`src/rtl/ww_mlp_pkg.sv`:
```
// Shared widths, trained weight set and FSM encoding for the white-wine MLP regressor.
package ww_mlp_pkg;

    localparam int WIDTH_A  = 4;
    localparam int NUM_A    = 11;
    localparam int N_HID    = 3;
    localparam int W_W      = 8;
    localparam int HID_W    = 16;
    localparam int H_SHIFT  = 4;
    localparam int OUTWIDTH = 21;

    localparam int BH_W    = 16;
    localparam int BO_W    = 16;
    localparam int ACC_H_W = 24;
    localparam int ACC_O_W = 32;
    localparam int IDX_W   = $clog2(NUM_A);

    typedef logic [N_HID-1:0][NUM_A-1:0][W_W-1:0] w_ih_t;
    typedef logic [N_HID-1:0][BH_W-1:0]           b_h_t;
    typedef logic [N_HID-1:0][W_W-1:0]            w_ho_t;
    typedef logic [BO_W-1:0]                      b_o_t;

    typedef enum logic [1:0] {IDLE, HID, OUT, DONE} state_e;

    // Concatenations run from the highest index down: neuron 2 first, feature 10 first.
    localparam w_ih_t W_IH = {
        8'sd14,  -8'sd9,   8'sd22,  8'sd5,  -8'sd17,  8'sd31,  8'sd8,  -8'sd4,   8'sd19, -8'sd12,  8'sd27,
        -8'sd21,  8'sd16,  -8'sd6,   8'sd35,  8'sd11, -8'sd28,  8'sd3,   8'sd24, -8'sd15,  8'sd9,   8'sd13,
        8'sd7,    8'sd29,  -8'sd18, -8'sd10,  8'sd25,  8'sd6,  -8'sd33,  8'sd12,  8'sd20, -8'sd5,   8'sd17
    };
    localparam b_h_t  B_H  = {16'sd200, -16'sd120, 16'sd40};
    localparam w_ho_t W_HO = {8'sd45, -8'sd38, 8'sd61};
    localparam b_o_t  B_O  = 16'sd12000;

endpackage

```
`src/rtl/ww_mlp_regressor_if.sv`:
```
// Request/response bundle between a feature source and the MLP regressor core.
interface ww_mlp_regressor_if;
    import ww_mlp_pkg::*;

    logic                     in_valid;
    logic [NUM_A*WIDTH_A-1:0] inp;
    logic                     busy;
    logic                     out_valid;
    logic [OUTWIDTH-1:0]      out;

    modport master (output in_valid, inp, input busy, out_valid, out);
    modport slave  (input in_valid, inp, output busy, out_valid, out);

endinterface

```
`src/rtl/ww_mlp_mac.sv`:
```
// Signed multiply-accumulate; load_i preloads the accumulator (bias), en_i adds a_i*b_i.
module ww_mlp_mac #(
    parameter int A_W   = 8,
    parameter int B_W   = 5,
    parameter int ACC_W = 24
) (
    input  logic                    clk,
    input  logic                    rst_n,
    input  logic                    load_i,
    input  logic signed [ACC_W-1:0] load_val_i,
    input  logic                    en_i,
    input  logic signed [A_W-1:0]   a_i,
    input  logic signed [B_W-1:0]   b_i,
    output logic signed [ACC_W-1:0] acc_o
);

    logic signed [A_W+B_W-1:0] prod;
    logic signed [ACC_W-1:0]   acc_q, acc_d;

    assign prod  = a_i * b_i;
    assign acc_o = acc_q;

    always_comb begin
        acc_d = acc_q;
        if (load_i) begin
            acc_d = load_val_i;
        end else if (en_i) begin
            acc_d = acc_q + ACC_W'(prod);
        end
    end

    always_ff @(posedge clk or negedge rst_n) begin
        if (!rst_n) acc_q <= '0;
        else        acc_q <= acc_d;
    end

endmodule

```
`src/rtl/ww_mlp_regressor.sv`:
```
// Sequential MLP inference core: 11 features -> 3 ReLU hidden neurons -> linear Q7.14 score.
// state | meaning
// IDLE  | waiting for in_valid, features latched on accept
// HID   | one feature per cycle into all hidden accumulators
// OUT   | one hidden activation per cycle into the output accumulator
// DONE  | clamp and publish result, pulse out_valid
module ww_mlp_regressor
    import ww_mlp_pkg::*;
#(
    parameter int    H_SHIFT = ww_mlp_pkg::H_SHIFT,
    parameter w_ih_t W_IH    = ww_mlp_pkg::W_IH,
    parameter b_h_t  B_H     = ww_mlp_pkg::B_H,
    parameter w_ho_t W_HO    = ww_mlp_pkg::W_HO,
    parameter b_o_t  B_O     = ww_mlp_pkg::B_O
) (
    input  logic              clk,
    input  logic              rst_n,
    ww_mlp_regressor_if.slave bus
);

    localparam int X_W     = NUM_A * WIDTH_A;
    localparam int XI_W    = $clog2(X_W);
    localparam int J_W     = (N_HID > 1) ? $clog2(N_HID) : 1;
    localparam int HID_MAX = (1 << HID_W) - 1;
    localparam int OUT_MAX = (1 << OUTWIDTH) - 1;

    state_e              state_q, state_d;
    logic [IDX_W-1:0]    idx_q, idx_d;
    logic [X_W-1:0]      x_q, x_d;
    logic [OUTWIDTH-1:0] out_q, out_d;
    logic                out_valid_q, out_valid_d;
    logic                load_h, en_h, load_o, en_o;

    logic [XI_W-1:0]           x_lsb;
    logic [WIDTH_A-1:0]        x_k;
    logic [J_W-1:0]            j_sel;
    logic signed [ACC_H_W-1:0] acc_h [N_HID];
    logic [HID_W-1:0]          h [N_HID];
    logic signed [ACC_O_W-1:0] acc_o;
    logic [OUTWIDTH-1:0]       out_clamp;

    assign x_lsb = XI_W'(idx_q) * XI_W'(WIDTH_A);
    assign x_k   = x_q[x_lsb +: WIDTH_A];
    assign j_sel = idx_q[J_W-1:0];

    for (genvar j = 0; j < N_HID; j++) begin : g_hid
        logic [ACC_H_W-1:0] sh;

        ww_mlp_mac #(.A_W(W_W), .B_W(WIDTH_A+1), .ACC_W(ACC_H_W)) u_mac (
            .clk        (clk),
            .rst_n      (rst_n),
            .load_i     (load_h),
            .load_val_i (ACC_H_W'($signed(B_H[j]))),
            .en_i       (en_h),
            .a_i        ($signed(W_IH[j][idx_q])),
            .b_i        ($signed({1'b0, x_k})),
            .acc_o      (acc_h[j])
        );

        // ReLU, scale down, then saturate into the unsigned activation width
        assign sh   = acc_h[j][ACC_H_W-1] ? '0 : ACC_H_W'(acc_h[j] >>> H_SHIFT);
        assign h[j] = (sh > ACC_H_W'(HID_MAX)) ? HID_W'(HID_MAX) : sh[HID_W-1:0];
    end

    ww_mlp_mac #(.A_W(W_W), .B_W(HID_W+1), .ACC_W(ACC_O_W)) u_mac_out (
        .clk        (clk),
        .rst_n      (rst_n),
        .load_i     (load_o),
        .load_val_i (ACC_O_W'($signed(B_O))),
        .en_i       (en_o),
        .a_i        ($signed(W_HO[j_sel])),
        .b_i        ($signed({1'b0, h[j_sel]})),
        .acc_o      (acc_o)
    );

    assign out_clamp = acc_o[ACC_O_W-1]           ? '0 :
                       (acc_o > ACC_O_W'(OUT_MAX)) ? OUTWIDTH'(OUT_MAX) : acc_o[OUTWIDTH-1:0];

    always_comb begin
        state_d     = state_q;
        idx_d       = idx_q;
        x_d         = x_q;
        out_d       = out_q;
        out_valid_d = 1'b0;
        load_h      = 1'b0;
        en_h        = 1'b0;
        load_o      = 1'b0;
        en_o        = 1'b0;
        case (state_q)
            IDLE: begin
                if (bus.in_valid) begin
                    x_d     = bus.inp;
                    load_h  = 1'b1;
                    idx_d   = '0;
                    state_d = HID;
                end
            end
            HID: begin
                en_h = 1'b1;
                if (idx_q == IDX_W'(NUM_A - 1)) begin
                    idx_d   = '0;
                    load_o  = 1'b1;
                    state_d = OUT;
                end else begin
                    idx_d = idx_q + 1'b1;
                end
            end
            OUT: begin
                en_o = 1'b1;
                if (idx_q == IDX_W'(N_HID - 1)) begin
                    idx_d   = '0;
                    state_d = DONE;
                end else begin
                    idx_d = idx_q + 1'b1;
                end
            end
            DONE: begin
                out_d       = out_clamp;
                out_valid_d = 1'b1;
                state_d     = IDLE;
            end
            default: state_d = IDLE;
        endcase
    end

    always_ff @(posedge clk or negedge rst_n) begin
        if (!rst_n) begin
            state_q     <= IDLE;
            idx_q       <= '0;
            x_q         <= '0;
            out_q       <= '0;
            out_valid_q <= 1'b0;
        end else begin
            state_q     <= state_d;
            idx_q       <= idx_d;
            x_q         <= x_d;
            out_q       <= out_d;
            out_valid_q <= out_valid_d;
        end
    end

    assign bus.busy      = (state_q != IDLE);
    assign bus.out_valid = out_valid_q;
    assign bus.out       = out_q;

endmodule

```
`src/flat_wrapper.sv`:
```
// flat-port wrapper written by rule: the top's interface ports become plain ports
module ww_mlp_regressor_flat import ww_mlp_pkg::*;
#(
    parameter int    H_SHIFT = ww_mlp_pkg::H_SHIFT,
    parameter w_ih_t W_IH    = ww_mlp_pkg::W_IH,
    parameter b_h_t  B_H     = ww_mlp_pkg::B_H,
    parameter w_ho_t W_HO    = ww_mlp_pkg::W_HO,
    parameter b_o_t  B_O     = ww_mlp_pkg::B_O
)
  (clk, rst_n, bus_in_valid, bus_inp, bus_busy, bus_out_valid, bus_out);
  ww_mlp_regressor_if bus_i ();
  input  logic clk;
  input  logic rst_n;
  input wire logic [$bits(bus_i.in_valid)-1:0] bus_in_valid;
  input wire logic [$bits(bus_i.inp)-1:0] bus_inp;
  output wire logic [$bits(bus_i.busy)-1:0] bus_busy;
  output wire logic [$bits(bus_i.out_valid)-1:0] bus_out_valid;
  output wire logic [$bits(bus_i.out)-1:0] bus_out;
  assign bus_i.in_valid = bus_in_valid;
  assign bus_i.inp = bus_inp;
  assign bus_busy = bus_i.busy;
  assign bus_out_valid = bus_i.out_valid;
  assign bus_out = bus_i.out;
  ww_mlp_regressor #(.H_SHIFT(H_SHIFT), .W_IH(W_IH), .B_H(B_H), .W_HO(W_HO), .B_O(B_O)) u_core (.clk(clk), .rst_n(rst_n), .bus(bus_i));
endmodule
```
`config.mk`:
```
export PLATFORM = ihp-sg13g2
export DESIGN_NAME = ww_mlp_regressor_flat
export DESIGN_NICKNAME = d
export VERILOG_FILES = /design/src/rtl/ww_mlp_pkg.sv /design/src/rtl/ww_mlp_regressor_if.sv /design/src/rtl/ww_mlp_mac.sv /design/src/rtl/ww_mlp_regressor.sv /design/src/flat_wrapper.sv
export SDC_FILE = /design/constraint.sdc
export NUM_CORES = 1
export LEC_CHECK = 0
export BUFFER_PORTS_ARGS = -buffer_cell sg13g2_buf_2
export CAP_MARGIN = 10
export CORE_UTILIZATION = 29
export CTS_CLUSTER_SIZE = 8
export DETAILED_ROUTE_END_ITERATION = 8
export PLACE_DENSITY_LB_ADDON = 0.3
export SLEW_MARGIN = 20
export SYNTH_ARGS = -nofsm -noshare
export SYNTH_HDL_FRONTEND = slang
export SYNTH_SLANG_ARGS = --single-unit
export TNS_END_PERCENT = 20
```
`constraint.sdc`:
```
create_clock -name clk -period 7.8 [get_ports clk]
set_input_delay 0.78 -clock clk [delete_from_list [all_inputs] [get_ports clk]]
set_output_delay 0.78 -clock clk [all_outputs]
set_load 0.02 [all_outputs]
```
`ihp-sg13g2_excerpts/config.mk`:
```
# Some lines of ihp-sg13g2/config.mk
# A value set with ?= is a default, which the design's own settings replace.
export DONT_USE_CELLS += \
sg13g2_lgcp_1 \
sg13g2_sighold \
sg13g2_slgcp_1 \
sg13g2_dfrbp_2
export CORE_MARGIN ?= 17.5
export PLACE_DENSITY ?= 0.65
export MIN_ROUTING_LAYER    ?= Metal2
export MAX_ROUTING_LAYER    ?= Metal5
```
`ihp-sg13g2_excerpts/tech.lef`:
```
# Some lines of ihp-sg13g2/lef/sg13g2_tech.lef
LAYER Metal2
  TYPE ROUTING ;
  DIRECTION VERTICAL ;
  PITCH 0.48 ;
  WIDTH 0.20 ;
END Metal2
LAYER Metal3
  TYPE ROUTING ;
  DIRECTION HORIZONTAL ;
  PITCH 0.42 ;
  WIDTH 0.20 ;
END Metal3
LAYER Metal4
  TYPE ROUTING ;
  DIRECTION VERTICAL ;
  PITCH 0.48 ;
  WIDTH 0.20 ;
END Metal4
LAYER Metal5
  TYPE ROUTING ;
  DIRECTION HORIZONTAL ;
  PITCH 0.42 ;
  WIDTH 0.20 ;
END Metal5
# Some lines of ihp-sg13g2/lef/sg13g2_stdcell.lef
SITE CoreSite
  CLASS CORE ;
  SIZE 0.48 BY 3.78 ;
END CoreSite
```
`ihp-sg13g2_excerpts/setRC.tcl`:
```
# Some lines of ihp-sg13g2/setRC.tcl
# kohm/um and pF/um, for estimates until the routed wires are extracted.
set_layer_rc -layer Metal2 -resistance 2.53519E-03 -capacitance 1.69121E-04
set_layer_rc -layer Metal3 -resistance 1.54329E-03 -capacitance 1.82832E-04
set_layer_rc -layer Metal4 -resistance 6.31424E-04 -capacitance 1.66454E-04
set_layer_rc -layer Metal5 -resistance 6.84051E-04 -capacitance 8.57431E-05
set_wire_rc -signal -resistance 2.07259E-03 -capacitance 1.73072E-04
set_wire_rc -clock -resistance 2.48603E-03 -capacitance 1.44812E-04
```
`ihp-sg13g2_excerpts/cells.lib`:
```
/* Parts of the Liberty data used for synthesis and timing (excerpt, values as in the source).
   Cells: for some kinds of gate, the type with the most total area after synthesis of the first
   run. It also covers part of the worst setup path after layout of the first run. Some of that
   path's arcs have their delay table, with only the index points near the path's slews and loads.
   Of an arc's conditions, only those that set its delay on the path are kept. The other tables are
   samples, cut to their first index points. Other cells, attributes and tables are omitted. */
/* ihp-sg13g2/lib/sg13g2_stdcell_typ_1p20V_25C.lib */
library (sg13g2_stdcell_typ_1p20V_25C) {
  delay_model : table_lookup;
  capacitive_load_unit (1,pf);
  leakage_power_unit : "1pW";
  time_unit : "1ns";
  voltage_unit : "1V";
  input_threshold_pct_fall : 50;
  input_threshold_pct_rise : 50;
  nom_temperature : 25;
  nom_voltage : 1.2;
  output_threshold_pct_fall : 50;
  output_threshold_pct_rise : 50;
  slew_lower_threshold_pct_fall : 20;
  slew_lower_threshold_pct_rise : 20;
  slew_upper_threshold_pct_fall : 80;
  slew_upper_threshold_pct_rise : 80;
  operating_conditions (sg13g2_stdcell_typ_1p20V_25C) {
    process : 1;
    temperature : 25;
    voltage : 1.2;
  }
  lu_table_template (TIMING_DELAY_7x7ds1) {
    variable_1 : input_net_transition;
    variable_2 : total_output_net_capacitance;
  }
  power_lut_template (passive_POWER_7x1ds1) {
    variable_1 : input_transition_time;
  }
  cell (sg13g2_a21oi_1) {
    area : 9.072;
    cell_leakage_power : 114.477;
    pin (Y) {
      direction : "output";
      function : "!((A1*A2)+B1)";
      timing () {
        related_pin : "A2";
        timing_sense : negative_unate;
        timing_type : combinational;
        cell_rise (TIMING_DELAY_7x7ds1) {
          index_1 ("0.0966, 0.174");
          index_2 ("0.001, 0.0234, 0.039");
          values ( \
            "0.0831245, 0.219637, 0.310125", \
            "0.100136, 0.247476, 0.338835" \
          );
        }
      }
    }
    pin (A1) {
      direction : "input";
      capacitance : 0.00301392;
    }
    pin (A2) {
      direction : "input";
      capacitance : 0.00304949;
    }
    pin (B1) {
      direction : "input";
      capacitance : 0.00287829;
    }
  }
  cell (sg13g2_and4_1) {
    area : 14.5152;
    pin (X) {
      direction : "output";
      function : "(A*B*C*D)";
      timing () {
        related_pin : "C";
        timing_sense : positive_unate;
        timing_type : combinational;
        cell_rise (TIMING_DELAY_7x7ds1) {
          index_1 ("0.0186, 0.0966");
          index_2 ("0.001, 0.0234");
          values ( \
            "0.135677, 0.218892", \
            "0.163985, 0.247489" \
          );
        }
      }
    }
    pin (A) {
      direction : "input";
      capacitance : 0.00236977;
    }
    pin (B) {
      direction : "input";
      capacitance : 0.00249579;
    }
    pin (C) {
      direction : "input";
      capacitance : 0.00249119;
    }
    pin (D) {
      direction : "input";
      capacitance : 0.00249915;
    }
  }
  cell (sg13g2_buf_1) {
    area : 7.2576;
    cell_leakage_power : 110.317;
    pin (X) {
      direction : "output";
      function : "A";
      timing () {
        related_pin : "A";
        timing_sense : positive_unate;
        timing_type : combinational;
        cell_fall (TIMING_DELAY_7x7ds1) {
          index_1 ("0.0966, 0.174, 0.3294");
          index_2 ("0.001, 0.0234, 0.039");
          values ( \
            "0.0854813, 0.142136, 0.177085", \
            "0.105421, 0.163464, 0.198522", \
            "0.132725, 0.194589, 0.229552" \
          );
        }
      }
    }
    pin (A) {
      direction : "input";
      capacitance : 0.00226339;
    }
  }
  cell (sg13g2_dfrbpq_1) {
    area : 48.9888;
    cell_leakage_power : 510.516;
    pin (Q) {
      direction : "output";
      function : "IQ";
      timing () {
        related_pin : "CLK";
        timing_sense : non_unate;
        timing_type : rising_edge;
        cell_rise (TIMING_DELAY_7x7ds1) {
          index_1 ("0.0186, 0.0966");
          index_2 ("0.001, 0.0234");
          values ( \
            "0.156312, 0.221556", \
            "0.193883, 0.259702" \
          );
        }
      }
    }
    pin (CLK) {
      direction : "input";
      capacitance : 0.00276968;
      internal_power () {
        rise_power (passive_POWER_7x1ds1) {
          index_1 ("0.0186, 0.0966");
          values ( \
            "0.0110468, 0.0106605" \
          );
        }
      }
    }
    pin (D) {
      direction : "input";
      capacitance : 0.00141962;
    }
    pin (RESET_B) {
      direction : "input";
      capacitance : 0.00508666;
    }
    ff (IQ,IQN) {
      clear : "RESET_B'";
      clocked_on : "CLK";
      next_state : "D";
    }
  }
  cell (sg13g2_nand2_1) {
    area : 7.2576;
    pin (Y) {
      direction : "output";
      function : "!(A*B)";
      timing () {
        related_pin : "B";
        timing_sense : negative_unate;
        timing_type : combinational;
        cell_fall (TIMING_DELAY_7x7ds1) {
          index_1 ("0.0966, 0.174, 0.3294");
          index_2 ("0.039, 0.0648");
          values ( \
            "0.229528, 0.335047", \
            "0.264002, 0.370969", \
            "0.323694, 0.43819" \
          );
        }
      }
    }
    pin (A) {
      direction : "input";
      capacitance : 0.00288593;
    }
    pin (B) {
      direction : "input";
      capacitance : 0.00297812;
    }
  }
  cell (sg13g2_o21ai_1) {
    area : 9.072;
    cell_leakage_power : 126.64;
    pin (Y) {
      direction : "output";
      function : "!((A1+A2)*B1)";
    }
    pin (A1) {
      direction : "input";
      capacitance : 0.00337155;
    }
    pin (A2) {
      direction : "input";
      capacitance : 0.0033406;
    }
    pin (B1) {
      direction : "input";
      capacitance : 0.00320963;
    }
  }
  cell (sg13g2_xnor2_1) {
    area : 14.5152;
    cell_leakage_power : 194.767;
    pin (Y) {
      direction : "output";
      function : "!(A^B)";
    }
    pin (A) {
      direction : "input";
      capacitance : 0.00562179;
    }
    pin (B) {
      direction : "input";
      capacitance : 0.00508831;
    }
  }
  cell (sg13g2_xor2_1) {
    area : 14.5152;
    pin (X) {
      direction : "output";
      function : "(A^B)";
      timing () {
        related_pin : "A";
        timing_sense : positive_unate;
        timing_type : combinational;
        when : "!B";
        cell_rise (TIMING_DELAY_7x7ds1) {
          index_1 ("0.0186, 0.0966, 0.174");
          index_2 ("0.001, 0.0234, 0.039");
          values ( \
            "0.0718354, 0.20564, 0.296091", \
            "0.108702, 0.241829, 0.332504", \
            "0.133612, 0.266107, 0.356604" \
          );
        }
      }
    }
    pin (A) {
      direction : "input";
      capacitance : 0.00574527;
    }
    pin (B) {
      direction : "input";
      capacitance : 0.00513561;
    }
  }
}
```
Cells and area after synthesis of the first run, for the excerpt's cell types
Instances and area: dfrbpq_1 (count 176, total area 8622.0 um^2); o21ai_1 (count 474, total area 4300.1 um^2); xnor2_1 (count 286, total area 4151.3 um^2); a21oi_1 (count 319, total area 2894.0 um^2); buf_1 (count 381, total area 2765.1 um^2); nand2_1 (count 361, total area 2620.0 um^2); xor2_1 (count 105, total area 1524.1 um^2); and4_1 (count 24, total area 348.4 um^2); other types (32) (count 2010, total area 21165.4 um^2); total (count 4136, total area 48390.5 um^2).

Cell delays on the worst setup path of the routed design of the first run
Extracted parasitics: loads include the wires, and delays are computed at the effective capacitance, not at the whole load.

Path kind: flip-flop to flip-flop. Launch clock arrival: 0.3133 ns.

Arcs: dfrbpq_1 (pins CLK->Q, transitions rise->rise, wire delay to the input 0.0000 ns, slew at the input 0.0226 ns, fanout 2, load 0.0056 pF, cell delay 0.1716 ns); buf_1 (pins A->X, transitions rise->rise, wire delay to the input 0.0000 ns, slew at the input 0.0335 ns, fanout 8, load 0.0317 pF, cell delay 0.1448 ns); buf_1 (pins A->X, transitions rise->rise, wire delay to the input 0.0006 ns, slew at the input 0.1349 ns, fanout 7, load 0.0487 pF, cell delay 0.2295 ns); buf_1 (pins A->X, transitions rise->rise, wire delay to the input 0.0018 ns, slew at the input 0.2032 ns, fanout 8, load 0.0499 pF, cell delay 0.2500 ns); buf_1 (pins A->X, transitions rise->rise, wire delay to the input 0.0009 ns, slew at the input 0.2085 ns, fanout 8, load 0.0455 pF, cell delay 0.2393 ns); mux2_1 (pins S->X, transitions rise->rise, wire delay to the input 0.0002 ns, slew at the input 0.1905 ns, fanout 1, load 0.0055 pF, cell delay 0.1546 ns); mux4_1 (pins A3->X, transitions rise->rise, wire delay to the input 0.0000 ns, slew at the input 0.0407 ns, fanout 3, load 0.0183 pF, cell delay 0.2103 ns); nand2_1 (pins B->Y, transitions rise->fall, wire delay to the input 0.0003 ns, slew at the input 0.0971 ns, fanout 6, load 0.0479 pF, cell delay 0.2653 ns); buf_1 (pins A->X, transitions fall->fall, wire delay to the input 0.0002 ns, slew at the input 0.2780 ns, fanout 6, load 0.0377 pF, cell delay 0.2158 ns); nand2_1 (pins B->Y, transitions fall->rise, wire delay to the input 0.0009 ns, slew at the input 0.1237 ns, fanout 3, load 0.0273 pF, cell delay 0.1570 ns); buf_1 (pins A->X, transitions rise->rise, wire delay to the input 0.0004 ns, slew at the input 0.1425 ns, fanout 7, load 0.0522 pF, cell delay 0.2414 ns); buf_1 (pins A->X, transitions rise->rise, wire delay to the input 0.0009 ns, slew at the input 0.2174 ns, fanout 8, load 0.0367 pF, cell delay 0.2163 ns); [... 5 more ...]; a21oi_1 (pins A2->Y, transitions fall->rise, wire delay to the input 0.0001 ns, slew at the input 0.1206 ns, fanout 4, load 0.0171 pF, cell delay 0.1887 ns); o21ai_1 (pins A1->Y, transitions rise->fall, wire delay to the input 0.0002 ns, slew at the input 0.1679 ns, fanout 2, load 0.0148 pF, cell delay 0.1597 ns); a22oi_1 (pins B1->Y, transitions fall->rise, wire delay to the input 0.0003 ns, slew at the input 0.1162 ns, fanout 2, load 0.0096 pF, cell delay 0.1473 ns); a22oi_1 (pins A2->Y, transitions rise->fall, wire delay to the input 0.0001 ns, slew at the input 0.1258 ns, fanout 2, load 0.0091 pF, cell delay 0.1247 ns); nand3b_1 (pins A_N->Y, transitions fall->fall, wire delay to the input 0.0001 ns, slew at the input 0.0862 ns, fanout 4, load 0.0242 pF, cell delay 0.2456 ns); nand4_1 (pins B->Y, transitions fall->rise, wire delay to the input 0.0007 ns, slew at the input 0.2244 ns, fanout 1, load 0.0038 pF, cell delay 0.0963 ns); and4_1 (pins C->X, transitions rise->rise, wire delay to the input 0.0000 ns, slew at the input 0.0726 ns, fanout 3, load 0.0169 pF, cell delay 0.2144 ns); and4_1 (pins C->X, transitions rise->rise, wire delay to the input 0.0003 ns, slew at the input 0.0914 ns, fanout 1, load 0.0028 pF, cell delay 0.1689 ns); nand3b_1 (pins A_N->Y, transitions rise->rise, wire delay to the input 0.0000 ns, slew at the input 0.0422 ns, fanout 1, load 0.0195 pF, cell delay 0.1183 ns); xor2_1 (pins A->X, transitions rise->rise, wire delay to the input 0.0005 ns, slew at the input 0.0978 ns, fanout 2, load 0.0077 pF, cell delay 0.1488 ns); a21o_1 (pins A2->X, transitions rise->rise, wire delay to the input 0.0001 ns, slew at the input 0.0999 ns, fanout 1, load 0.0034 pF, cell delay 0.1265 ns); a21o_1 (pins A2->X, transitions rise->rise, wire delay to the input 0.0000 ns, slew at the input 0.0366 ns, fanout 1, load 0.0022 pF, cell delay 0.0960 ns).

Data arrival time: 5.4938 ns. Required time: 7.9850 ns. Path slack: 2.4912 ns.

==> results of run 1 <==
-- registers in the layout, indices dropped and copies added (netlist names) --
signal                    flops
u_core.g_hid.u_mac.acc_o     72
u_core.x_q                   44
u_core.u_mac_out.acc_o       32
u_core.bus.out               21
u_core.idx_q                  4
u_core.state_q                2
u_core.bus.out_valid          1
-- cells in the mapped netlist, types with 100 or more instances --
cell type,count,area [um2]
dfrbpq_1,176,8620
nand3_1,163,1480
o21ai_1,474,4300
buf_2,141,1280
nor3_1,130,1180
buf_1,381,2770
xnor2_1,286,4150
mux2_1,100,1810
and2_1,100,907
a21o_1,109,1380
a22oi_1,133,1440
inv_1,124,675
a21oi_1,319,2890
xor2_1,105,1520
nand2_1,361,2620
nor2_1,379,2750
-- how the worst max path moves through the flow --
stage | depth (start not counted) | startpoint | slack [ns] | to
6_report | 28 | u_core.idx_q[1] | 2.49 | u_core.g_hid[0].u_mac.acc_o[23]
5_1_grt | 28 | u_core.idx_q[1] | 2.08 | u_core.g_hid[0].u_mac.acc_o[23]
4_1_cts | 28 | u_core.idx_q[1] | 2.58 | u_core.g_hid[0].u_mac.acc_o[23]
3_5_place_dp | 28 | u_core.idx_q[1] | 2.65 | u_core.g_hid[0].u_mac.acc_o[23]
3_3_place_gp | 28 | u_core.idx_q[1] | 2.71 | u_core.g_hid[0].u_mac.acc_o[23]
2_1_floorplan | 29 | u_core.idx_q[1] | 3.96 | u_core.u_mac_out.acc_o[26]
-- cells by family (layout without fill, tap and decap cells) --
| group | after synthesis | after routing | share of synthesized area (%) |
|---|---|---|---|
| AO/OA/AOI/OAI | 1132 | 1132 | 23.6 |
| XOR/XNOR | 391 | 391 | 11.7 |
| buffers and inverters | 719 | 559 | 12.8 |
| flip-flops | 176 | 176 | 17.8 |
| multiplexers | 105 | 105 | 4.14 |
| AND/OR/NAND/NOR | 1613 | 1613 | 29.9 |
-- final cells by class --
class	instances	area, um2	area share, %
clock buffers	49	2220	4.63
inverters	126	689	1.44
repair buffers	368	2800	5.82
clock inverters	16	87.1	0.181
multi-input cells	3241	33600	70.0
flip-flops and latches	176	8620	18.0
-- stage by stage --
| stage | util [%] | hold slack [ns] | cells | cell area (um2) |
|---|---|---|---|---|
| finish | 29.1 | 0.304 | 3976 | 48000 |
| global placement | 27.7 | 0.299 | 3911 | 45700 |
| global route | 29.1 | 0.314 | 3976 | 48000 |
| detailed placement | 27.7 | 0.301 | 3911 | 45700 |
| floorplan | - | 0.283 | 4136 | 48400 |
| CTS | 29.1 | 0.307 | 3976 | 48000 |
-- routing by layer --
| metal | wire [um] | part of all wire [%] | up-vias |
|---|---|---|---|
| Metal4 | 5470 | 4.4 | 20 |
| Metal2 | 58900 | 48 | 13133 |
| Metal3 | 58700 | 48 | 820 |
| Metal5 | 301 | 0.24 | - |
| Metal1 | - | - | 13896 |
-- critical path, delay by kind of cell, from the launching register on --
kind | cells | cell delay (ns)
compound gates | 9 | 1.27
flops | 1 | 0.17
xor+xnor | 1 | 0.15
buf+inv | 7 | 1.54
mux | 2 | 0.36
simple gates | 9 | 1.70
==> results by group, run 1 <==
CTS
  – CTS H-tree lvls: 5
  – Clock sinks: 176
  – CTS tree: built
  – Worst-Skew Late Latency: 0.32 ns
  – Setup bufs post-CTS: 0
  – CTS Buffer Depth: 3
  – Root Driver: buf_16
  – Reg clk slew, reported paths: 0.02 ns
  – CTS resizes: 0
  – CTS Hold Bufs: 0
  – CTS Buf Count: 49

Floorplanning
  – Core area: 165000 um2
  – Die Span Y: 444 um
  – Die ar.: 197000 um2
  – Ports: 70
  – Starting Density: 29.3%
  – Row cnt: 107
  – Die width: 444 um
  – Tapcells: 0

Finish
  – Ratio of cells with drive above 1 in the final layout: 4.63%
  – Number of antenna diodes: 0
  – Nets@finish: 4009
  – P&R area growth vs syn: -0.799%
  – Commonest non-fill, non-tap cells in the layout: o21ai_1 (474), nor2_1 (379), nand2_1 (361), a21oi_1 (319), buf_1 (299)
  – # fillers: 11529
  – Commonest non-fill, non-tap cell in the layout: o21ai_1

Routing
  – DR iter-0 viols: 1761
  – Antenna viol nets, final: 0
  – Final wirelength: 123000 um
  – Via count: 27869
  – Drt drc: 0
  – Average wire per standard cell: 31.0 um
  – Post-DR vias/cell: 7.01
  – Detailed-router iteration count before antenna repair: 5

Worst setup path
  – Required @ worst endpoint: 7.98 ns
  – WP data arrival: 5.49 ns
  – CP max-delay cell: nand2_1
  – Worst setup SP type: register
  – R2R setup slack: 2.49 ns
  – R2R Path Start: u_core.idx_q[1]
  – Worst Setup End Kind: register
  – CP max stage delay: 0.27 ns
  – RR Endpoint: u_core.g_hid[0].u_mac.acc_o[23]
  – Setup CP Type: reg2reg
  – R2R cell count: 28
  – CP Max Fanout: 8
  – Crit path top cell by count: buf_1

Yosys
  – Syn Inst Count: 4136
  – Sequential fraction of the synthesis area: 17.8%
  – Warnings, synthesis: 1
  – Post-synthesis average cell area: 11.7 um2
  – Post-synth cell types: 40
  – Synth Flop Type: dfrbpq_1
  – Seq cells post-synth: 176
  – Post-Syn Nets: 4183
  – Synthesized area: 48400 um2

STA
  – Least-Margin Pin Slew: 0.665 ns
  – RSZ-0062 raised after global routing: no
  – Hold Fails Final Rpt: 0
  – Crit share post-route: 68.1%
  – Fmax: 188 MHz
  – Post-route minimum period: 5.31 ns
  – Skew final: 0.0164 ns
  – Fin. max-slew vios: 0
  – Slew Limit Headroom: 73.5%
  – Sum Neg Setup Slack: 0 ns
  – Final WS setup: 2.49 ns
  – Max-fanout violation count: 1
  – Setup violators final: 0

GRT
  – First-pass GRT wire length: 187000 um
  – Gr busiest metal: Metal2
  – Metal4 usage: 0.253%
  – Largest net degree at the start of global routing: 17
  – Metal2 Usage GRT: 18.0%
  – Total track usage: 7.94%
  – GRT overflow: 0
  – Initial antenna violation count: 0
  – Routing usage on Metal3: 13.8%
  – Vias in the first global route: 27353

Worst hold path
  – Hold Path Sink: u_core.bus.out[19]
  – Worst hold path type: reg2reg
  – Hold path depth: 1
  – Hold path startpoint: u_core.bus.out[19]

Status
  – Failing checks: fanout limit
  – Status: finished, violations left

Placed design
  – IO buf count: 69
  – Hpwl dp: 100000 um
  – Placer Congestion: 0.525
  – Placement Setup Slack: 2.65 ns

Run
  – # Max-Cap Violations: 0
Power of run 1 is not shown: default switching activity piles up to over one toggle a cycle in this logic, so the estimate is an artifact.
==> run 2: changes to the inputs <==
==> constraint.sdc (replaced) <==
create_clock -name clk -period 4.39 [get_ports clk]
set_input_delay 0.439 -clock clk [delete_from_list [all_inputs] [get_ports clk]]
set_output_delay 0.439 -clock clk [all_outputs]
set_load 0.02 [all_outputs]
==> run 2 against run 1 <==
  * The flow still finishes with violations (fanout limit)
  * First-iteration DRC count rose by 9.1%
  * Non-clock buffer count rose by 352
  * Routed wire length rose by 1.8%
  * Final area rose by 6.5%
  * Critical path depth rose by 13
  * Critical endpoint is now u_core.u_mac_out.acc_o[6]
  * Flip-flop and latch count did not move
  * Highest routed layer unchanged
  * Utilization rose by 1.9 points
==> results by group, run 2 (same netlist as run 1, synthesis figures left out) <==
GRT
  – Largest net degree at the start of global routing: 17 (unchanged)
  – First-pass GRT wire length: 188000 um (+0.80%)
  – GRT overflow: 0 (unchanged)
  – Routing usage on Metal3: 13.9% (+0.12 points)
  – Metal4 usage: 0.298% (+0.044 points)
  – Gr busiest metal: Metal2
  – Total track usage: 7.98% (+0.042 points)
  – Initial antenna violation count: 0 (unchanged)
  – Metal2 Usage GRT: 18.0% (+0.072 points)
  – Vias in the first global route: 28201 (+3.1%)

Worst hold path
  – Worst hold path type: reg2reg

CTS
  – CTS tree: built
  – Clock sinks: 176 (unchanged)
  – CTS Hold Bufs: 0 (unchanged)
  – CTS H-tree lvls: 5 (unchanged)
  – CTS Buf Count: 49 (unchanged)
  – Worst-Skew Late Latency: 0.32 ns (about the same)
  – Reg clk slew, reported paths: 0.03 ns (about the same)
  – CTS Buffer Depth: 3 (unchanged)
  – Root Driver: buf_16

Floorplanning
  – Starting Density: 29.3% (unchanged)
  – Die Span Y: 444 um (unchanged)
  – Die ar.: 197000 um2 (unchanged)
  – Row cnt: 107 (unchanged)
  – Ports: 70 (unchanged)
  – Tapcells: 0 (unchanged)
  – Die width: 444 um (unchanged)
  – Core area: 165000 um2 (unchanged)

Worst setup path
  – Buf+Inv Stages, Crit Path: 30 (+23)
  – CP Max Fanout: 6 (-2)
  – Required @ worst endpoint: 4.57 ns (-3.41 ns)
  – WP data arrival: 4.51 ns (-0.98 ns)
  – Top delay family on crit path: buffers and inverters
  – CP max stage delay: 0.24 ns (-0.03 ns)
  – Worst Setup End Kind: register
  – Crit path top cell by count: buf_1
  – CP max-delay cell: dfrbpq_1
  – Setup CP Type: reg2reg
  – Worst setup SP type: register

STA
  – Least-Margin Pin Slew: 0.474 ns (-0.191 ns)
  – Max-fanout violation count: 1 (unchanged)
  – Fin. max-slew vios: 0 (unchanged)
  – Slew Limit Headroom: 81.1% (+7.6 points)
  – Post-route minimum period: 4.33 ns (-0.980 ns)
  – Hold Fails Final Rpt: 0 (unchanged)
  – Fin Hold WS: 0.304 ns (+0.0000370 ns)
  – RSZ-0062 raised after global routing: yes
  – Fmax: 231 MHz (+23%)
  – Crit share post-route: 98.6% (+31 points)
  – Setup violators final: 0 (unchanged)
  – Skew final: 0.0217 ns (+0.00531 ns)

Routing
  – Drt drc: 0 (unchanged)
  – Detailed-router iteration count before antenna repair: 5 (unchanged)
  – Post-DR vias/cell: 6.76 (-3.6%)
  – Via count: 29256 (+5.0%)
  – Final wirelength: 126000 um (+1.8%)
  – Antenna viol nets, final: 0 (unchanged)
  – DR iter-0 viols: 1921 (+9.1%)
  – Average wire per standard cell: 29.0 um (-6.4%)

Placed design
  – Placer Congestion: 0.524 (-0.30%)
  – Placed inst area: 47200 um2 (+3.3%)
  – Hpwl dp: 102000 um (+1.4%)
  – IO buf count: 69 (unchanged)
  – Placed cell count: 4102 (+4.9%)

Finish
  – FF/Latch Area: 8630 um2 (about the same)
  – Commonest non-fill, non-tap cell in the layout: buf_1
  – Multi-input gate area: 33800 um2 (+0.63%)
  – Nets@finish: 4361 (+8.8%)
  – Commonest non-fill, non-tap cells in the layout: buf_1 (568), o21ai_1 (474), nor2_1 (367), nand2_1 (357), a21oi_1 (311)
  – # fillers: 11434 (-0.82%)
  – Number of antenna diodes: 0 (unchanged)
  – Final Non-Filler Cells: 4328 (+8.9%)
  – Largest register FFs: 72 (unchanged)
  – Fin area: 51100 um2 (+6.5%)
  – P&R area growth vs syn: 5.67%
  – Ratio of cells with drive above 1 in the final layout: 7.30% (+2.7 points)

Status
  – Status: finished, violations left
  – Failing checks: fanout limit

Run
  – # Max-Cap Violations: 0 (unchanged)
==> run 2: path summary, 6_finish.rpt <==
kind,start,to,slack [ns],cells past startpoint
worst max-delay path,u_core.g_hid[1].u_mac.acc_o[20],u_core.u_mac_out.acc_o[6],0.06,41
worst min-delay path,u_core.bus.out[2],u_core.bus.out[2],0.30,1
worst max register to register,u_core.g_hid[1].u_mac.acc_o[20],u_core.u_mac_out.acc_o[6],0.06,41
worst min register to register,u_core.bus.out[2],u_core.bus.out[2],0.30,1
max in group asynchronous,rst_n,u_core.x_q[17],2.88,5
min in group asynchronous,rst_n,u_core.g_hid[2].u_mac.acc_o[20],0.59,2
==> run 2: cell type report <==
type / instances / area share [%]
multi-input cells: 3241 / 66.1
inverters: 126 / 1.35
clock buffers: 49 / 4.35
repair buffers: 720 / 11.2
flip-flops and latches: 176 / 16.9
clock inverters: 16 / 0.170
==> run 2: repair_timing <==
| item | 4_1_cts | 5_1_grt |
|---|---|---|
| hold endpoints to repair | 0 | 0 |
| pin swaps | 2 | 97 |
| setup buffers | 5 | 156 |
| resized for setup | 2 | 66 |
| endpoints found under the setup margin | 2 | 33 |
==> run 2: metrics by stage <==
stage / worst slack [ns] / util [%] / setup TNS [ns]
floorplan: 0.551 / - / 0
global placement: 0.0593 / 28.6 / 0
detailed placement: -0.0313 / 28.6 / -0.0313
CTS: 0.0138 / 30.0 / 0
global route: -0.207 / 31.0 / -0.381
finish: 0.0610 / 31.0 / 0
==> run 2: layer usage <==
layer | wire [um] | vias to the layer above
Metal1 | - | 14635
Metal2 | 59700 | 13648
Metal3 | 58800 | 955
Metal4 | 7000 | 18
Metal5 | 155 | -
==> run 2: worst reg2reg max path, delay by kind of cell (launching register included) <==
kind            cells  stage delay, ns
xor+xnor            5            0.71
buf+inv            30            2.34
flops               1            0.24
compound gates      2            0.25
simple gates        4            0.68
Power of run 2 is left out for the same reason.
